==> src/rtl/cms_trace_packer.sv <==
// Trace front-end: captures retired pc/instr with per-event delta counts, filters by pc range,
// buffers items in a FIFO and streams them as AXI-Stream beats with programmable packet length.
module cms_trace_packer #(
  parameter int XLEN                                = 64,
  parameter int NUM_EVENTS                          = 8,
  parameter int COUNTER_WIDTH                       = 16,
  parameter int AXI_DATA_WIDTH                      = 512,
  parameter int FIFO_DEPTH                          = 16,
  parameter int CTRL_ADDR_WIDTH                     = 8,
  parameter int CTRL_DATA_WIDTH                     = 64,
  parameter int CTRL_WRITE_ENABLE_POSEDGE_TRIGGERED = 1
) (
  input  logic                       clk,
  input  logic                       rst_n,
  input  logic [31:0]                instr,
  input  logic [XLEN-1:0]            pc,
  input  logic                       pc_valid,
  input  logic [NUM_EVENTS-1:0]      performance_events,
  input  logic                       en,
  input  logic [CTRL_ADDR_WIDTH-1:0] ctrl_addr,
  input  logic [CTRL_DATA_WIDTH-1:0] ctrl_wdata,
  input  logic                       ctrl_write_enable,
  input  logic [31:0]                tlast_interval,
  output logic                       M_AXIS_tvalid,
  input  logic                       M_AXIS_tready,
  output logic [AXI_DATA_WIDTH-1:0]  M_AXIS_tdata,
  output logic                       M_AXIS_tlast,
  output logic [31:0]                drop_count
);
  localparam int ITEM_W = XLEN + 32 + NUM_EVENTS * COUNTER_WIDTH;
  localparam int PTR_W  = $clog2(FIFO_DEPTH);
  localparam int CNT_W  = PTR_W + 1;

  logic                     we_q, en_q, wr_act, flush;
  logic                     trace_en, filter_en;
  logic [XLEN-1:0]          range_lo, range_hi;
  logic                     capture, full, pop, push_ok, drop, drain;
  logic [COUNTER_WIDTH-1:0] ctr     [NUM_EVENTS];
  logic [COUNTER_WIDTH-1:0] ctr_inc [NUM_EVENTS];
  logic [ITEM_W-1:0]        item;
  logic [ITEM_W-1:0]        mem     [FIFO_DEPTH];
  logic [PTR_W-1:0]         wr_ptr, rd_ptr;
  logic [CNT_W-1:0]         count, count_next;
  logic [31:0]              beat_cnt, last_idx;

  always_comb begin
    if (CTRL_WRITE_ENABLE_POSEDGE_TRIGGERED != 0) wr_act = ctrl_write_enable & ~we_q;
    else                                          wr_act = ctrl_write_enable;
  end
  assign flush = wr_act && (ctrl_addr == CTRL_ADDR_WIDTH'(3));

  // NOTE: sequential state uses non-blocking assignments so every flop samples pre-edge values.
  always_ff @(posedge clk or negedge rst_n) begin
    if (!rst_n) begin
      we_q      <= 1'b0;
      en_q      <= 1'b0;
      trace_en  <= 1'b0;
      filter_en <= 1'b0;
      range_lo  <= '0;
      range_hi  <= '1;
    end else begin
      we_q <= ctrl_write_enable;
      en_q <= en;
      if (wr_act) begin
        case (ctrl_addr)
          CTRL_ADDR_WIDTH'(0): begin
            trace_en  <= ctrl_wdata[0];
            filter_en <= ctrl_wdata[1];
          end
          CTRL_ADDR_WIDTH'(1): range_lo <= ctrl_wdata[XLEN-1:0];
          CTRL_ADDR_WIDTH'(2): range_hi <= ctrl_wdata[XLEN-1:0];
          default: ;
        endcase
      end
    end
  end

  assign capture = en & trace_en & pc_valid & (~filter_en | ((pc >= range_lo) & (pc <= range_hi)));
  assign full    = (count == CNT_W'(FIFO_DEPTH));
  assign pop     = M_AXIS_tvalid & M_AXIS_tready;
  assign push_ok = capture & (~full | pop);
  assign drop    = capture & full & ~pop;

  // NOTE: every variable driven here gets a default first, so no latch can be inferred.
  always_comb begin
    item                = '0;
    item[XLEN-1:0]      = pc;
    item[XLEN +: 32]    = instr;
    for (int i = 0; i < NUM_EVENTS; i++) begin
      ctr_inc[i] = (performance_events[i] && ctr[i] != '1) ? ctr[i] + 1'b1 : ctr[i];
      item[XLEN + 32 + i*COUNTER_WIDTH +: COUNTER_WIDTH] = ctr_inc[i];
    end
  end

  always_ff @(posedge clk or negedge rst_n) begin
    if (!rst_n) begin
      for (int i = 0; i < NUM_EVENTS; i++) ctr[i] <= '0;
    end else begin
      for (int i = 0; i < NUM_EVENTS; i++) ctr[i] <= push_ok ? '0 : ctr_inc[i];
    end
  end

  // NOTE: FIFO storage is not reset; pointers and count define validity and tdata is gated by tvalid.
  always_ff @(posedge clk) begin
    if (push_ok && !flush) mem[wr_ptr] <= item;
  end

  always_comb begin
    if (flush) count_next = '0;
    else       count_next = count + CNT_W'(push_ok) - CNT_W'(pop);
  end

  always_ff @(posedge clk or negedge rst_n) begin
    if (!rst_n) begin
      wr_ptr <= '0;
      rd_ptr <= '0;
      count  <= '0;
    end else begin
      count <= count_next;
      if (flush) begin
        wr_ptr <= '0;
        rd_ptr <= '0;
      end else begin
        wr_ptr <= wr_ptr + PTR_W'(push_ok);
        rd_ptr <= rd_ptr + PTR_W'(pop);
      end
    end
  end

  assign M_AXIS_tvalid = (count != '0);
  assign M_AXIS_tdata  = M_AXIS_tvalid ? AXI_DATA_WIDTH'(mem[rd_ptr]) : '0;
  assign last_idx      = (tlast_interval <= 32'd1) ? 32'd0 : tlast_interval - 32'd1;
  // >= rather than == so a shrunken interval closes the packet on the very next beat.
  assign M_AXIS_tlast  = M_AXIS_tvalid & ((drain & (count == CNT_W'(1))) | (beat_cnt >= last_idx));

  always_ff @(posedge clk or negedge rst_n) begin
    if (!rst_n) begin
      beat_cnt   <= '0;
      drain      <= 1'b0;
      drop_count <= '0;
    end else begin
      if (flush)    beat_cnt <= '0;
      else if (pop) beat_cnt <= M_AXIS_tlast ? 32'd0 : beat_cnt + 32'd1;

      if (flush)                                      drain <= 1'b0;
      else if (en_q && !en)                           drain <= (count_next != '0);
      else if (pop && drain && count == CNT_W'(1))    drain <= 1'b0;

      if (flush)                       drop_count <= '0;
      else if (drop && drop_count != '1) drop_count <= drop_count + 32'd1;
    end
  end
endmodule

==> config.mk <==
export PLATFORM = ihp-sg13g2
export DESIGN_NAME = cms_trace_packer
export DESIGN_NICKNAME = d
export VERILOG_FILES = /design/src/rtl/cms_trace_packer.sv
export SDC_FILE = /design/constraint.sdc
export NUM_CORES = 2
export LEC_CHECK = 0
export BUFFER_PORTS_ARGS = -buffer_cell sg13g2_buf_2
export CAP_MARGIN = 20
export CORE_ASPECT_RATIO = 0.75
export CORE_MARGIN = 24
export CORE_UTILIZATION = 38
export CTS_BUF_LIST = sg13g2_buf_4 sg13g2_buf_8
export CTS_CLUSTER_DIAMETER = 40
export DETAILED_ROUTE_END_ITERATION = 16
export PLACE_DENSITY = 0.58
export SYNTH_ARGS = -nofsm -noshare
export SYNTH_HDL_FRONTEND = slang
export SYNTH_SLANG_ARGS = --single-unit
==> constraint.sdc <==
create_clock -name clk -period 3.9 [get_ports clk]
set_clock_uncertainty 0.1 [all_clocks]
set_input_delay 0.78 -clock clk [delete_from_list [all_inputs] [get_ports clk]]
set_output_delay 0.78 -clock clk [all_outputs]
set_load 0.01 [all_outputs]
Yosys cells after proc, flatten, opt, wreduce, memory -nomap -nowiden
Memory sizes are Yosys's and may differ from the RTL's.
Index checks and enable logic that the tools add are counted.

word-level totals
  bits in registers = 338
  memory bits (writable) = 3584
  output and inout bits = 546
  input bits = 214
  word-level logic and storage cells = 128
  memories kept = 1

memories
  memory  words  bits a word  read ports  clocked after Yosys merged registers in  write ports  RTL line  text
  mem     16     224          1           0                                        1            41        logic [ITEM_W-1:0] mem [FIFO_DEPTH];

operators by class
  equal/unequal tests = 14
  mux-type cells = 31
  bitwise operators = 18
  order comparisons = 4
  reduce and logical (&&, ||, !) cells = 25
  add/sub/neg operators = 15

operators with widths
  cell                                                  number
  2-to-1 mux 16 bit                                     16
  2-to-1 mux 224 bit                                    1
  2-to-1 mux 32 bit                                     6
  adder 16 x 1 -> 16 bit, second input constant         8
  != test 16 bit, second input constant                 8
  adder 32 x 1 -> 32 bit, second input constant         2
  greater-or-equal comparator 64 bit                    1
  <= comparator 64 bit                                  1
  greater-or-equal comparator 32 bit                    1
  <= comparator 32 x 1 -> 1 bit, second input constant  1
  != test 32 bit, second input constant                 1
  subtractor 32 x 1 -> 32 bit, second input constant    1
  == test 8 x 2 -> 1 bit, second input constant         2
  logical AND 1 bit                                     14
  AND 1 bit                                             11
  nonzero test 5 bit                                    2
  adder 4 x 1 -> 4 bit                                  2
  == test 8 x 1 -> 1 bit, second input constant         1
  logical NOT 8 bit                                     1
  2-to-1 mux 4 bit                                      2
  AND reduction 2 bit                                   3
  adder 5 x 1 -> 5 bit                                  1
  == test 5 x 1 -> 1 bit, second input constant         1
  == test 5 bit, second input constant                  1
  8 further kinds                                       19

Longest topological paths before layout
  depth in word-level cells = 11
  mapped depth = 20
  gate-level depth less buffers = 12

Least setup slack after synthesis
Ideal clock, no wire load.

  kind = input -> output
  start = in tlast_interval[2]
  end = out M_AXIS_tlast
  setup slack = 416 ps
  data arrival time = 2604 ps
  cell stages on the path = 17
  data required time = 3020 ps
  cells stage by stage = buf_4 nor4_1 buf_2 and4_1 buf_4 and4_1 buf_2 a21oi_1 or3_1 a221oi_1 o21ai_1 or3_1 a21oi_2 nor2_1 buf_4 nand2_1 and2_1

between the ends
  cells in the longest elaborated chain, start to end = 5

ends and longest elaborated chain
  item                                                                          RTL line  text
  start: declaration                                                            23        input logic [31:0] tlast_interval,
  subtractor 32 x 1 -> 32 bit or <= comparator 32 x 1 -> 1 bit (tied branches)  132       assign last_idx = (tlast_interval <= 32'd1) ? 32'd0 : tlast_interval - 32'd1;
  2-to-1 mux 32 bit (*)                                                         132
  greater-or-equal comparator 32 bit (*)                                        134       assign M_AXIS_tlast = M_AXIS_tvalid & ((drain & (count == CNT_W'(1))) | (beat_cnt >= last_idx));
  OR 1 bit (*)                                                                  134
  AND 1 bit (*)                                                                 134
  end: declaration                                                              27        output logic M_AXIS_tlast,

Mark *: on every way between the ends. The rest lies on a longest branch, timed or not.

Worst setup path in the final report
  start = in tlast_interval[3]
  end = out M_AXIS_tlast

The elaborated chain is that of the path after synthesis.

==> results.toml <==
[synthesis]
yosysTopAreaCell = "dfrbpq_1"
syn-cell-area_mm2 = 0.342
synth_cell_types = 40
synthFlopType = "dfrbpq_1"
synthCells = 15000
synth_seq_area_share = 0.562
ys_ff_latch = 3922
avgSynthCellArea_um2 = 22.8
synth_top_area_frac = 0.562
yosysWarnings = 1
synth_area_leaders = "dfrbpq_1 (56%), mux4_1 (12%), mux2_1 (7.9%)"

[route]
drc_errors = 0
routed_wl_um = 726000
drtPass1Iterations = 5
vias = 123000
antenna_left = 0
drt_iter0_markers = 5114
vias_per_cell = 5.74
wl_per_cell_um = 33.9

[sta]
setup_viol = 0
drv_fanout = 5
rsz0062_at_grt = "true"
hold_ws_ns = 0.182
finalCritPeriodShare = 0.978
layout_min_cycle_time_ns = 3.82
hold_viol = 0
drv_slew = 0
max_freq_mhz = 262
fin_ws_ns = 0.0844
slew_headroom = 0.765
worstMarginPinSlew_ns = 0.589

[power_and_ir_drop]
switching_share = 0.199
p_per_area_mw_per_mm2 = 278
combPwrFrac = 0.201
p_leak_nw = 32900
switchingPower_w = 0.0228
clkPwrFrac = 0.302
ir_drop_v = 0.00712
p_int_w = 0.0918
power.share.sequential = 0.497

[clock_tree]
cts_htree_levels = 7
cts_tree = "done"
cts_root_buf = "buf_8"
cts_buffer_depth = 5
cts_buffers = 948
cts.sinks = 3922
clk_latency_ns = 0.68
clk_pin_slew_ns = 0.03

[worst_setup_path]
critPathMaxStageDelay_ns = 0.26
reg2reg_from = "trace_en$_DFFE_PN0P_"
critPathKind = "primary input to output port"
crit_start = "tlast_interval[3]"
worstPathArrival_ns = 2.94
cp_max_fo = 6
slowest_stage = "xor2_1"
start_kind = "primary input"
worstPathRequired_ns = 3.02
end_kind = "output port"
cp_cell_sequence = "buf_2, nor4_2, buf_2, nand4_1, buf_4, nor4_1, xor2_1, buf_1, and2_1, a21o_1, a22oi_1, a21oi_1, nor2_2, nor2_2, nand2_2, buf_8, and2_2, buf_8"
cp_num_buf_inv = 6
critical-path-top-delay-family = "simple AND/OR/NAND/NOR gates"

[placement]
place.gp.congestion = 0.483
place_area_mm2 = 0.382
place_ws_ns = -0.413
port_buffers = 471
hpwlAfterDp_um = 558000

[die]
die_area_mm2 = 0.994
tapCellCount = 0
initial_utilization = 0.382
rows = 216
die_x_um = 1140
die_h_um = 870
core_area_mm2 = 0.894
ios = 760

[job]
drv_cap = 0

[global_routing]
grt_pass1_wl_um = 1060000
antenna_found_initial = 22
grtUsageTotal = 0.0918
grt_max_degree = 17
grt_pass1_vias = 132000
overflow = 0

[final_layout]
fin_area_mm2 = 0.413
synthToLayoutAreaGrowth_pct = 20.8
drive_above_1_share = 0.145
final_util = 0.462
nets = 21100
fillCellCount = 50100

[min_path]
holdCritPathClass = "flip-flop to flip-flop"
worstHoldStart = "mem[3][222]$_DFFE_PP_"

[outcome]
violations = "fanout limit"
status = "finished with violations"
==> kinds of logic (layout without fill, tap and decap cells) <==
kind of cell	after synthesis	count (layout)	share of synthesized area
DFF	3922	3922	0.562
other	2	3878	0.0000424
muxes	2601	2601	0.203
AOI/OAI and AO/OA	2553	2553	0.0687
buffers and inverters	2176	4719	0.0746
and+or+nand+nor	3529	3529	0.0816
xor gates and xnor gates	233	233	0.00989
==> worst paths after layout <==
check | slack [ns] | to | depth (start not counted)
worst min-delay path | 0.18 | mem[3][222]$_DFFE_PP_ | 2
min in group asynchronous | 0.66 | ctr[96]$_DFF_PN0_ | 2
max in group asynchronous | 2.33 | drop_count[25]$_DFFE_PN0P_ | 5
worst max register to register | 0.42 | mem[4][131]$_DFFE_PP_ | 18
worst max-delay path | 0.08 | M_AXIS_tlast | 18
worst min register to register | 0.18 | mem[3][222]$_DFFE_PP_ | 2
==> power by group through the flow <==
stage | Combinational [W] | Sequential, W | Clock [W]
2_1_floorplan | 0.0186 | 0.0571 | 0
3_3_place_gp | 0.0231 | 0.0575 | 0
3_5_place_dp | 0.0231 | 0.0575 | 0
4_1_cts | 0.0232 | 0.0570 | 0.0349
5_1_grt | 0.0243 | 0.0571 | 0.0367
6_report | 0.0230 | 0.0570 | 0.0347
==> metal layers <==
layer / vias to the layer above / track usage / routed length [um]
Metal1: 65100 / - / -
Metal2: 56900 / 0.198 / 355000
Metal3: 987 / 0.170 / 364000
Metal4: 18 / 0.000340 / 6840
Metal5: - / 0 / 162
==> worst register-to-register path, delay by kind of cell (launching register included) <==
kind            cells  stage delay [ns]
simple gates        9             1.59
buf+inv             6             0.93
compound gates      3             0.55
flops               1             0.19
==> cell usage after synthesis (14+ instances only) <==
cell,number
mux4_1,1120
a221oi_1,37
or2_1,42
buf_8,409
nor2b_1,32
a22oi_1,48
buf_4,279
dfrbpq_1,3922
o21ai_1,1048
nand3_1,90
a21oi_1,1403
nand4_1,82
xor2_1,101
buf_2,114
buf_1,1230
nand2_1,1046
mux2_1,1481
and4_1,30
xnor2_1,132
nand2b_1,92
nor3_1,55
nor2_1,1647
inv_1,117
or4_1,14
buf_16,27
and2_1,284
nor4_1,48
a21o_1,15
==> flip-flops by register name, summed over array words and instances (netlist names) <==
name	cells
count	5
mem	3584
range_lo	64
trace_en	1
beat_cnt	32
we_q	1
range_hi	64
drain	1
rd_ptr	4
filter_en	1
drop_count	32
ctr	128
wr_ptr	4
en_q	1
==> repair_timing <==
action | in CTS | in global routing
resized for setup | 8 | 33
pin swaps | 1 | 17
endpoints found under the hold margin | 190 | 6
hold buffers | 94 | 5
setup buffers | 3 | 4
cloned | 0 | 0
endpoints found under the setup margin | 150 | 46
==> cell type report <==
| cell class | count | area, um2 | share of cell area |
|---|---|---|---|
| Tie cell | 3872 | 28100 | 0.0680 |
| Sequential cell | 3922 | 192000 | 0.465 |
| Clock inverter | 405 | 3210 | 0.00777 |
| Antenna cell | 6 | 32.7 | 0.0000791 |
| Clock buffer | 1104 | 26000 | 0.0631 |
| Timing Repair Buffer | 3093 | 38400 | 0.0930 |
| Multi-Input combinational cell | 8916 | 124000 | 0.301 |
| Inverter | 117 | 639 | 0.00155 |
==> cells in the final DEF (no fill, tap or decap), drive strengths merged <==
| master | n |
|---|---|
| buf | 4098 |
| dfrbpq | 3922 |
| tiehi | 3584 |
| nor2 | 1657 |
| mux2 | 1481 |
| a21oi | 1405 |
| mux4 | 1120 |
| o21ai | 1048 |
| nand2 | 1048 |
| inv | 522 |
| tielo | 288 |
| and2 | 284 |
| xnor2 | 132 |
| xor2 | 101 |
| dlygate4sd3 | 99 |
| nand2b | 93 |
| nand3 | 90 |
| nand4 | 82 |
| nor3 | 61 |
| nor4 | 55 |
| a22oi | 48 |
| or2 | 42 |
| a221oi | 37 |
| nor2b | 32 |
| and4 | 30 |
| and3 | 20 |
| a21o | 15 |
| or4 | 14 |
| nand3b | 13 |
| or3 | 8 |
| antennanp | 6 |
==> per-stage QoR <==
step	power (W)	TNS, ns	std cells
2_1_floorplan	0.0757	0	18900
3_3_place_gp	0.0806	-120.71	19800
3_5_place_dp	0.0806	-216.63	19800
4_1_cts	0.115	0	21400
5_1_grt	0.118	-0.0672	21400
6_report	0.115	0	21400
(Power assumes the default switching activity.)
